### config.mk
export PLATFORM = ihp-sg13g2
export DESIGN_NAME = bcd_digit_packer_flat
export DESIGN_NICKNAME = d
export VERILOG_FILES = /design/src/rtl/bcd_digit_packer_pkg.sv /design/src/rtl/bcd_digit_packer_if.sv /design/src/rtl/bcd_digit_packer_digit_check.sv /design/src/rtl/bcd_digit_packer.sv /design/src/flat_wrapper.sv
export SDC_FILE = /design/constraint.sdc
export NUM_CORES = 1
export LEC_CHECK = 0
export BUFFER_PORTS_ARGS = -buffer_cell sg13g2_buf_2
export CORE_AREA = 20 20 92 112
export DETAILED_ROUTE_END_ITERATION = 8
export DIE_AREA = 0 0 112 132
export GPL_TIMING_DRIVEN = 0
export PLACE_DENSITY = 0.87
export SLEW_MARGIN = 10
export SYNTH_ARGS = -nofsm -noshare
export SYNTH_HDL_FRONTEND = slang
export SYNTH_SLANG_ARGS = --single-unit
### constraint.sdc
create_clock -name clk -period 1.9 [get_ports clk]
set_clock_uncertainty 0.2 [all_clocks]
set_input_delay 0.19 -clock clk [delete_from_list [all_inputs] [get_ports clk]]
set_output_delay 0.19 -clock clk [all_outputs]
set_load 0.01 [all_outputs]
### src/rtl/bcd_digit_packer_pkg.sv
//------------------------------------------------------------------------------
// Module  : digit_pkg
// Brief   : Shared types and constants for the BCD digit packer.
// Revision: 1.0 - initial release
//------------------------------------------------------------------------------
`default_nettype none

package digit_pkg;

  // Entry FSM: EMPTY (no digits), ENTRY (partial word), FULL (all digits held).
  typedef enum logic [1:0] {
    EMPTY = 2'd0,
    ENTRY = 2'd1,
    FULL  = 2'd2
  } state_t;

  localparam int         DIGIT_W = 4;
  localparam logic [3:0] BCD_MAX = 4'd9;

endpackage : digit_pkg

`default_nettype wire

### src/rtl/bcd_digit_packer_if.sv
//------------------------------------------------------------------------------
// Module  : bcd_digit_packer_if
// Brief   : Strobe/word bundle between the keypad front-end and the packer.
// Revision: 1.0 - initial release
//------------------------------------------------------------------------------
`default_nettype none

interface bcd_digit_packer_if #(
  parameter int NDIGITS = 4
);
  localparam int WORD_W = 4 * NDIGITS;
  localparam int CNT_W  = $clog2(NDIGITS + 1);

  // Front-end strobes
  logic [3:0]        digit_in;
  logic              digit_valid;
  logic              backspace;
  logic              clear;
  logic              commit;

  // Packer results
  logic [WORD_W-1:0] live_word;
  logic [CNT_W-1:0]  digit_count;
  logic              full;
  logic [WORD_W-1:0] word_out;
  logic              word_valid;
  logic              digit_err;

  // Front-end side: drives strobes, observes results.
  modport master (
    output digit_in, digit_valid, backspace, clear, commit,
    input  live_word, digit_count, full, word_out, word_valid, digit_err
  );

  // Packer side: consumes strobes, produces results.
  modport slave (
    input  digit_in, digit_valid, backspace, clear, commit,
    output live_word, digit_count, full, word_out, word_valid, digit_err
  );

endinterface : bcd_digit_packer_if

`default_nettype wire

### src/rtl/bcd_digit_packer_digit_check.sv
//------------------------------------------------------------------------------
// Module  : digit_check
// Brief   : Combinational accept/reject decision for an incoming digit.
// Revision: 1.0 - initial release
//------------------------------------------------------------------------------
`default_nettype none

module digit_check
  import digit_pkg::*;
#(
  parameter bit BCD_ONLY = 1'b1
) (
  input  logic [DIGIT_W-1:0] i_digit,
  input  logic               i_full,
  output logic               o_accept,
  output logic               o_err
);

  logic w_is_bcd;
  logic w_bad_value;

  // A digit is rejected when the buffer has no room or, in BCD mode, it is A-F.
  always_comb begin
    w_is_bcd    = (i_digit <= BCD_MAX);
    w_bad_value = BCD_ONLY && !w_is_bcd;
    o_accept    = !i_full && !w_bad_value;
    o_err       = i_full || w_bad_value;
  end

endmodule : digit_check

`default_nettype wire

### src/rtl/bcd_digit_packer.sv
//------------------------------------------------------------------------------
// Module  : bcd_digit_packer
// Brief   : Packs keyed digits into a live display word; commit publishes it.
// Revision: 1.0 - initial release
//------------------------------------------------------------------------------
`default_nettype none

module bcd_digit_packer
  import digit_pkg::*;
#(
  parameter int NDIGITS  = 4,
  parameter bit BCD_ONLY = 1'b1
) (
  input  logic              clk,
  input  logic              reset_n,
  bcd_digit_packer_if.slave bus
);

  localparam int               WORD_W   = DIGIT_W * NDIGITS;
  localparam int               CNT_W    = $clog2(NDIGITS + 1);
  localparam logic [CNT_W-1:0] FULL_CNT = CNT_W'(NDIGITS);
  localparam logic [CNT_W-1:0] ONE_CNT  = CNT_W'(1);

  state_t            r_state,      w_state_nxt;
  logic [WORD_W-1:0] r_live,       w_live_nxt;
  logic [CNT_W-1:0]  r_count,      w_count_nxt;
  logic [WORD_W-1:0] r_word,       w_word_nxt;
  logic              r_word_valid, w_word_valid_nxt;
  logic              r_digit_err,  w_digit_err_nxt;

  logic              w_accept;
  logic              w_reject;

  digit_check #(
    .BCD_ONLY (BCD_ONLY)
  ) u_digit_check (
    .i_digit  (bus.digit_in),
    .i_full   (r_state == FULL),
    .o_accept (w_accept),
    .o_err    (w_reject)
  );

  // State register: every output is taken straight from these flops.
  always_ff @(posedge clk or negedge reset_n) begin
    if (!reset_n) begin
      r_state      <= EMPTY;
      r_live       <= '0;
      r_count      <= '0;
      r_word       <= '0;
      r_word_valid <= 1'b0;
      r_digit_err  <= 1'b0;
    end else begin
      r_state      <= w_state_nxt;
      r_live       <= w_live_nxt;
      r_count      <= w_count_nxt;
      r_word       <= w_word_nxt;
      r_word_valid <= w_word_valid_nxt;
      r_digit_err  <= w_digit_err_nxt;
    end
  end

  // Next state: only the highest-priority strobe acts (clear > commit > backspace > digit).
  always_comb begin
    w_state_nxt      = r_state;
    w_live_nxt       = r_live;
    w_count_nxt      = r_count;
    w_word_nxt       = r_word;
    w_word_valid_nxt = 1'b0;
    w_digit_err_nxt  = 1'b0;

    if (bus.clear) begin
      w_live_nxt  = '0;
      w_count_nxt = '0;
      w_state_nxt = EMPTY;
    end else if (bus.commit) begin
      // An empty buffer has nothing to publish, so no pulse either.
      if (r_state != EMPTY) begin
        w_word_nxt       = r_live;
        w_word_valid_nxt = 1'b1;
        w_live_nxt       = '0;
        w_count_nxt      = '0;
        w_state_nxt      = EMPTY;
      end
    end else if (bus.backspace) begin
      if (r_state != EMPTY) begin
        w_live_nxt  = {{DIGIT_W{1'b0}}, r_live[WORD_W-1:DIGIT_W]};
        w_count_nxt = r_count - ONE_CNT;
        w_state_nxt = (r_count == ONE_CNT) ? EMPTY : ENTRY;
      end
    end else if (bus.digit_valid) begin
      if (w_accept) begin
        w_live_nxt  = {r_live[WORD_W-DIGIT_W-1:0], bus.digit_in};
        w_count_nxt = r_count + ONE_CNT;
        w_state_nxt = (r_count + ONE_CNT == FULL_CNT) ? FULL : ENTRY;
      end else begin
        w_digit_err_nxt = w_reject;
      end
    end
  end

  assign bus.live_word   = r_live;
  assign bus.digit_count = r_count;
  assign bus.full        = (r_state == FULL);
  assign bus.word_out    = r_word;
  assign bus.word_valid  = r_word_valid;
  assign bus.digit_err   = r_digit_err;

endmodule : bcd_digit_packer

`default_nettype wire

### src/flat_wrapper.sv
// flat-port wrapper written by rule: the top's interface ports become plain ports
module bcd_digit_packer_flat import digit_pkg::*;
#(
  parameter int NDIGITS  = 4,
  parameter bit BCD_ONLY = 1'b1
)
  (clk, reset_n, bus_digit_in, bus_digit_valid, bus_backspace, bus_clear, bus_commit, bus_live_word, bus_digit_count, bus_full, bus_word_out, bus_word_valid, bus_digit_err);
  bcd_digit_packer_if #(.NDIGITS(NDIGITS)) bus_i ();
  input  logic clk;
  input  logic reset_n;
  input wire logic [$bits(bus_i.digit_in)-1:0] bus_digit_in;
  input wire logic [$bits(bus_i.digit_valid)-1:0] bus_digit_valid;
  input wire logic [$bits(bus_i.backspace)-1:0] bus_backspace;
  input wire logic [$bits(bus_i.clear)-1:0] bus_clear;
  input wire logic [$bits(bus_i.commit)-1:0] bus_commit;
  output wire logic [$bits(bus_i.live_word)-1:0] bus_live_word;
  output wire logic [$bits(bus_i.digit_count)-1:0] bus_digit_count;
  output wire logic [$bits(bus_i.full)-1:0] bus_full;
  output wire logic [$bits(bus_i.word_out)-1:0] bus_word_out;
  output wire logic [$bits(bus_i.word_valid)-1:0] bus_word_valid;
  output wire logic [$bits(bus_i.digit_err)-1:0] bus_digit_err;
  assign bus_i.digit_in = bus_digit_in;
  assign bus_i.digit_valid = bus_digit_valid;
  assign bus_i.backspace = bus_backspace;
  assign bus_i.clear = bus_clear;
  assign bus_i.commit = bus_commit;
  assign bus_live_word = bus_i.live_word;
  assign bus_digit_count = bus_i.digit_count;
  assign bus_full = bus_i.full;
  assign bus_word_out = bus_i.word_out;
  assign bus_word_valid = bus_i.word_valid;
  assign bus_digit_err = bus_i.digit_err;
  bcd_digit_packer #(.NDIGITS(NDIGITS), .BCD_ONLY(BCD_ONLY)) u_core (.clk(clk), .reset_n(reset_n), .bus(bus_i));
endmodule
# ---- After elaboration in Yosys (flattened, before gate mapping)
# Cells that the tools add are included.
dict set report classes {
  reduce_logical 9
  magnitude_cmp 1
  n_eq_ne 5
  add_sub_neg 2
  bitwise_logic 1
  n_mux 31
}
# op n
set op_table {}
lappend op_table {{$mux W16} 7}
lappend op_table {{$mux W3} 7}
lappend op_table {{$mux W2} 8}
lappend op_table {{$mux W1} 9}
lappend op_table {{$reduce_bool A4 Y1} 2}
lappend op_table {{$le A4 B4 Y1 const B} 1}
lappend op_table {{$reduce_and A4 Y1} 1}
lappend op_table {{$add A3 B1 Y3 const B} 1}
lappend op_table {{$eq A3 B1 Y1 const B} 1}
lappend op_table {{$eq A3 B3 Y1 const B} 1}
lappend op_table {{$ne A3 B1 Y1 const B} 1}
lappend op_table {{$ne A3 B2 Y1 const B} 1}
lappend op_table {{$reduce_and A3 Y1} 1}
lappend op_table {{$sub A3 B1 Y3 const B} 1}
lappend op_table {{$eq A2 B2 Y1 const B} 1}
lappend op_table {{$logic_not A1 Y1} 2}
lappend op_table {{$reduce_bool A2 Y1} 1}
lappend op_table {{$logic_and A1 B1 Y1} 1}
lappend op_table {{$logic_or A1 B1 Y1} 1}
lappend op_table {{$not A1 Y1} 1}
dict set report totals {
  word_cells 55
  reg_bits 39
  output_inout_bits 38
}

# ---- Longest topological paths before layout
# Gate-level depths: netlist (run 1).
dict set report depth {
  depth_word 8
  ltp_mapped 5
  depth_no_buf 4
}

# ---- Hierarchy
# From an unflattened synthesis (run 1), not the netlist that was laid out.
dict set report hier_totals {
  hier_cells 168
  area_unflattened_um2 3363.8
}
# module area_each_um2 n_inst cells_per_inst seq_area_each_um2
set modules_own_cells {}
lappend modules_own_cells {bcd_digit_packer 3336.6 1 165 1910.6}
lappend modules_own_cells {digit_check 27.2 1 3 0.0}

# ---- Least setup slack after synthesis (run 1)
# No wires, ideal clock.
dict set report synth_path {
  path_kind {input -> register}
  startpoint {input port bus_digit_in[2]}
  endpoint {register u_core.r_count[0], in the netlist u_core.bus.digit_count[0]}
  setup_ps 122
  t_arrival_ps 821
  path_stages 5
  setup_slack_ps 756
  cell_sequence {o21ai_1 nand4_1 nand2_2 buf_8 mux2_1}
}
dict set report synth_via {
  elab_chain_cells 4
}
# item line
set synth_lines {}
lappend synth_lines {{start, declared} flat_wrapper.sv:11} ;# input wire logic [$bits(bus_i.digit_in)-1:0] bus_digit_in;
lappend synth_lines {{$le A4 B4 Y1} bcd_digit_packer_digit_check.sv:24} ;# w_is_bcd = (i_digit <= BCD_MAX);
lappend synth_lines {{$logic_and A1 B1 Y1} bcd_digit_packer_digit_check.sv:26} ;# o_accept = !i_full && !w_bad_value;
lappend synth_lines {{$reduce_bool A4 Y1 (no source line)} --}
lappend synth_lines {{$reduce_and A4 Y1 (no source line)} --}
lappend synth_lines {{end signal, assigned} bcd_digit_packer.sv:55} ;# r_count <= w_count_nxt;
lappend synth_lines {{end, declared} bcd_digit_packer.sv:26} ;# logic [CNT_W-1:0] r_count, w_count_nxt;
# Every way passes these cells.
# A chain may end at the register's enable or synchronous reset.

# ---- Worst setup path after layout (run 1)
dict set report layout_path {
  startpoint {input port bus_digit_valid}
  endpoint {register u_core.r_state[0]}
}
dict set report layout_via {
  elab_chain_cells 2
}
# item line
set layout_lines {}
lappend layout_lines {{start, declared} flat_wrapper.sv:12} ;# input wire logic [$bits(bus_i.digit_valid)-1:0] bus_digit_valid;
lappend layout_lines {{$reduce_bool A4 Y1 (no source line)} --}
lappend layout_lines {{$reduce_and A4 Y1 (no source line)} --}
lappend layout_lines {{end signal, assigned} bcd_digit_packer.sv:53} ;# r_state <= w_state_nxt;
lappend layout_lines {{end, declared} bcd_digit_packer.sv:24} ;# state_t r_state, w_state_nxt;
# Every way passes these cells.

==> qor.csv, run 1 <==
stage,metric,value,unit
layout,multi_input_area,1280,um2
layout,mostFrequentLayoutCell,buf_2,
route,drt-total-wl,6740,um
timing,fmax,636,MHz
critical_path,crit_arrival,1470,ps
timing,tightest_slew,292,ps
run,maxCapViolations,0,
grt,grt_max_degree,9,
floorplan,pin_count,48,
worst_hold_path,hold_path_class,in2reg,
timing,period_minus_slack,1570,ps
grt,antenna_found_initial,0,
floorplan,die_w,112,um
route,drt-vias-per-instance,5.92,
grt,grt-ovfl-total,0,
clock_tree,cts_resized,0,
clock_tree,cts_buffers,9,
outcome,status,"finished, final reports clean",
placed_design,dp_hpwl,5050,um
synthesis,synth_top_cell_area_share,57.8,%
layout,seq_area,1910,um2
route,first_iter_violations,58,
clock_tree,cts_buffer_depth,2,
placed_design,gp_congestion,0.541,
route,first_pass_iters,4,
power,power.density,417,nW/um2
clock_tree,path_clk_slew,50,ps
critical_path,crit_required,1800,ps
floorplan,die_area,14800,um2
synthesis,synthDistinctLibCells,21,
floorplan,fp.dieH,132,um
layout,final_area,4000,um2
timing,slew_headroom,88.4,%
route,wl_per_cell,29.7,um
layout,fillers,312,
clock_tree,htreeDepth,3,
power,cellLeakagePower,0.162,uW
synthesis,yosysTopAreaCell,dfrbpq_1,
synthesis,ys_top_cells_by_area,"dfrbpq_1 58%, mux2_1 20%, a21oi_1 4.1%, nand2b_1 3.6%, nand2_1 3.3%",
synthesis,syn_area,3310,um2
synthesis,synthCells,155,
clock_tree,clock-sinks,39,
layout,antenna_cells,0,
clock_tree,root_buffer,buf_4,
synthesis,avgSynthCellArea,21.3,um2
floorplan,taps,0,
layout,fin_util,64.3,%
layout,area_growth,20.8,%
floorplan,row_count,23,
timing,drv_slew,0,
timing,hold_violations,0,
placed_design,dpl_cell_area,3830,um2
critical_path,worstPathMaxFanout,8,
critical_path,cp-start-kind,primary input,
clock_tree,insertion_delay,220,ps
placed_design,port_buffers,47,
layout,final_cell_mix,"49 x buf_2, 39 x dfrbpq_1, 36 x mux2_1",
critical_path,criticalPathCategory,in2reg,
grt,grt_pass1_wl,9990,um
synthesis,ys_seq_area_share,57.8,%
floorplan,initial_core_util,53.2,%
critical_path,cp-end-kind,flop,
placed_design,post-place-ws,301,ps
timing,fin_setup_tns,0,ps
clock_tree,cts_tree,built,
timing,rsz0062_at_grt,no,
synthesis,ys_ff_latch,39,
layout,nets,238,
layout,drive_above_1_share,27.3,%
timing,setup_slack,327,ps
synthesis,syn_nets,165,
timing,period_share,82.8,%
route,vias,1344,
route,ant_nets,0,
power,ir_drop,2120,uV
synthesis,yosys_warnings,1,
floorplan,core_area,6220,um2
timing,setup_viol,0,
timing,drv_fanout,0,
grt,grt_pass1_vias,1450,
grt,grt.total_usage,6.45,%
route,drcViolationCount,0,
## repair_timing
action	4_1_cts	5_1_grt
setup buffers	0	0
endpoints found under the setup margin	0	0
hold buffers	2	0
endpoints found under the hold margin	1	0
## state kept, by name, indices dropped and copies added (netlist names)
register / count
u_core.r_state: 2
u_core.bus.digit_count: 3
u_core.bus.live_word: 16
u_core.bus.digit_err: 1
u_core.bus.word_valid: 1
u_core.bus.word_out: 16
## report_power, final
| part | internal, uW | switching, uW | total [uW] |
|---|---|---|---|
| sequential | 1140 | 15.1 | 1160 |
| combinational | 84.6 | 72.3 | 157 |
| clock | 175 | 176 | 351 |
## critical path: stages
cell,delay [ps]
dlygate4sd3_1,350
buf_2,80
nand4_1,180
nand2_2,110
buf_8,90
buf_1,250
mux2_1,230
## final cells by class
cell class                 count  area share (%)
buffer                         9            2.72
inverter                       1           0.136
sequential                    39            47.8
clock buffer                   9            3.27
clock inverter                 1           0.136
multi-input combinational    106            32.1
timing repair buffer          62            13.8
## through the flow
| step | power (uW) | instances | hold WS, ps |
|---|---|---|---|
| 2_1_floorplan | 1270 | 155 | 71.7 |
| 3_3_place_gp | 1320 | 202 | 107 |
| 3_5_place_dp | 1330 | 215 | 109 |
| 4_1_cts | 1680 | 227 | 55.6 |
| 5_1_grt | 1710 | 227 | 70.4 |
| 6_report | 1670 | 227 | 64.4 |
## kinds of logic (layout without fill, tap and decap cells)
logic type / Yosys count / count (layout) / synth area share, %
XOR/XNOR: 2 / 2 / 0.878
AO/OA/AOI/OAI: 20 / 20 / 6.03
multiplexers: 36 / 36 / 19.7
flip-flops: 39 / 39 / 57.8
buffers and inverters: 10 / 82 / 3.46
AND/OR/NAND/NOR: 48 / 48 / 12.1
## cells in the mapped netlist
cell      count
dfrbpq_1     39
buf_4         1
nand4_1       1
buf_1         4
nand2_2       1
o21ai_1       1
nand2b_1     13
buf_8         2
and2_1        5
xnor2_1       1
mux2_1       36
xor2_1        1
a221oi_1      2
inv_1         1
or2_1         4
buf_2         2
a21oi_1      15
nor2_1        6
a21o_1        2
nor2b_1       3
nand2_1      15
## layer usage
| metal | vias to the layer above | wire [um] | part of all wire [%] | track usage [%] |
|---|---|---|---|---|
| Metal2 | 613 | 3820 | 57 | 17.6 |
| Metal5 | - | 0 | 0 | 0 |
| Metal4 | 0 | 154 | 2.3 | 0.227 |
| Metal3 | 27 | 2760 | 41 | 9.07 |
| Metal1 | 704 | - | - | - |
## final timing paths
check / startpoint / to / slack, ps / cells after the start
min in group asynchronous: reset_n / u_core.bus.word_out[8] / 160 / 2
setup / recovery: bus_digit_valid / u_core.r_state[0] / 330 / 7
hold / removal: bus_digit_in[0] / u_core.bus.live_word[0] / 60 / 4
hold reg to reg: u_core.bus.word_out[15] / u_core.bus.word_out[15] / 120 / 1
max in group asynchronous: reset_n / u_core.bus.word_valid / 1030 / 3
setup reg to reg: u_core.r_state[0] / u_core.r_state[0] / 410 / 6
No activity file was read; power rests on OpenSTA's default activity.
==> run 2, diff against run 1 <==
Settings changed: CORE_AREA 20 20 92 112 to 20 20 96 117, DIE_AREA 0 0 112 132 to 0 0 116 137, PLACE_DENSITY 0.87 to 0.82.
Clock period 1.9 ns to 1.4 ns, I/O delays scaled along.
==> run 2 against run 1 <==
Power up 35%; cell area up 0.73%; via count down 2.0%; die area up 7.5%; clock power up 36%; flip-flop and latch count unchanged.
==> qor.csv, run 2 (synthesized netlist as in run 1, its figures left out) <==
stage,metric,value,unit,change
floorplan,fp.dieH,137,um,+3.8%
route,vias,1317,,-2.0%
layout,antenna_cells,0,,unchanged
route,metal3_length,2700,um,-2.2%
floorplan,initial_core_util,48.1,%,-5.1 points
timing,slew_headroom,90.9,%,+2.6 points
clock_tree,insertion_delay,220,ps,about the same
critical_path,reg2reg_to,u_core.r_state[1],,
floorplan,core_area,6880,um2,+11%
route,drt-vias-per-instance,5.75,,-2.9%
clock_tree,cts_buffer_depth,2,,unchanged
critical_path,cp-start-kind,primary input,,
timing,setup_viol,0,,unchanged
route,wl_per_cell,27.1,um,-8.6%
timing,drv_slew,0,,unchanged
layout,area_growth,21.7,%,
critical_path,r2r_slack,120,ps,-290 ps
clock_tree,htreeDepth,3,,unchanged
route,wl_metal2,3310,um,-13%
placed_design,port_buffers,47,,unchanged
floorplan,pin_count,48,,unchanged
layout,fillers,347,,+11%
floorplan,taps,0,,unchanged
layout,stdcell_count,229,,+0.88%
route,ant_nets,0,,unchanged
floorplan,die_area,15900,um2,+7.5%
timing,drv_fanout,0,,unchanged
clock_tree,cts_buffers,9,,unchanged
placed_design,gp_congestion,0.537,,-0.72%
floorplan,die_w,116,um,+3.6%
timing,hold_ws,16.0,ps,-48.4 ps
placed_design,place_inst,215,,unchanged
grt,grt.total_usage,5.55,%,-0.90 points
layout,final_cell_mix,"52 x buf_2, 39 x dfrbpq_1, 36 x mux2_1",,
timing,period_minus_slack,1320,ps,
route,route.metal4.wl,200,um,+30%
critical_path,cp-end-kind,flop,,
power,total_power,2260,uW,+35%
timing,fmax,755,MHz,
power,power.density,561,nW/um2,+35%
timing,tightest_slew,228,ps,-64.1 ps
critical_path,worstPathMaxFanout,8,,unchanged
clock_tree,clock-sinks,39,,unchanged
layout,nets,240,,+0.84%
grt,grt_pass1_wl,9480,um,-5.1%
worst_hold_path,hold_path_class,in2async,,
grt,grt_max_degree,9,,unchanged
clock_tree,root_buffer,buf_4,,
timing,period_share,94.6,%,
power,cellLeakagePower,0.206,uW,+28%
layout,drive_above_1_share,28.4,%,+1.1 points
grt,grt_pass1_vias,1405,,-3.1%
clock_tree,path_clk_slew,40,ps,about the same
clock_tree,cts_tree,built,,
route,first_pass_iters,4,,unchanged
placed_design,dp_hpwl,4910,um,-2.8%
route,first_iter_violations,71,,+22%
grt,grt-ovfl-total,0,,unchanged
layout,mostFrequentLayoutCell,buf_2,,
run,maxCapViolations,0,,unchanged
outcome,status,"finished, final reports clean",,
timing,hold_violations,0,,unchanged
floorplan,row_count,24,,+4.3%
grt,antenna_found_initial,0,,unchanged
critical_path,crit_arrival,1230,ps,-240 ps
critical_path,crit_required,1310,ps,-490 ps
critical_path,reg2regPathDepth,6,,unchanged
route,drt-total-wl,6210,um,-7.8%
power,ir_drop,3740,uV,+76%
critical_path,criticalPathCategory,in2reg,,
timing,fin_setup_tns,0,ps,unchanged
timing,rsz0062_at_grt,no,,
route,drcViolationCount,0,,unchanged
critical_path,r2r-start,u_core.r_state[0],,
run 2: metrics by stage:
step	utilization, %	setup WS (ps)	area, um2
2_1_floorplan	-	306	3310
3_3_place_gp	54.3	154	3730
3_5_place_dp	55.6	-126	3830
4_1_cts	58.4	41.6	4020
5_1_grt	58.5	52.8	4030
6_report	58.5	75.5	4030
run 2: routing by layer:
| layer | track usage (%) | share of wire (%) | vias up |
|---|---|---|---|
| Metal4 | 0 | 3.2 | 0 |
| Metal2 | 14.4 | 53 | 575 |
| Metal5 | 0 | 0 | - |
| Metal1 | - | - | 715 |
| Metal3 | 8.50 | 43 | 27 |
run 2: cell type report:
cell class	instances	area [um2]	area share (%)
buffer	9	109	2.70
clock buffer	9	131	3.24
clock inverter	1	5.44	0.135
inverter	1	5.44	0.135
multi-input combinational	106	1280	31.9
sequential	39	1910	47.5
timing repair buffer	64	582	14.5
run 2: what timing repair did:
| action | in CTS | in global routing |
|---|---|---|
| gates resized for setup | 2 | 1 |
| hold endpoints to repair | 1 | 0 |
| setup buffers | 0 | 1 |
| pin swaps | 0 | 1 |
| endpoints found under the setup margin | 16 | 13 |
| hold buffers | 3 | 0 |
run 2: worst max-delay path, stage by stage:
cell	delay [ps]
dlygate4sd3_1	350
buf_2	80
nand4_1	150
nand2_2	90
buf_8	90
buf_2	140
mux2_1	190
run 2: worst max-delay path by stage:
stage	from	endpoint	slack (ps)	cells past startpoint
CTS	bus_digit_valid	u_core.r_state[1]	40	7
global placement	bus_digit_in[2]	u_core.r_state[1]	150	6
global route	u_core.r_state[1]	u_core.r_state[1]	50	6
finish	bus_digit_valid	u_core.r_state[1]	80	7
detailed placement	bus_digit_in[2]	u_core.r_state[1]	-130	7
floorplan	bus_digit_in[2]	u_core.bus.digit_count[0]	310	5
run 2: where the power goes:
group          switching, uW  internal [uW]
Combinational           92.5            118
Clock                    238            237
Sequential              19.8           1550
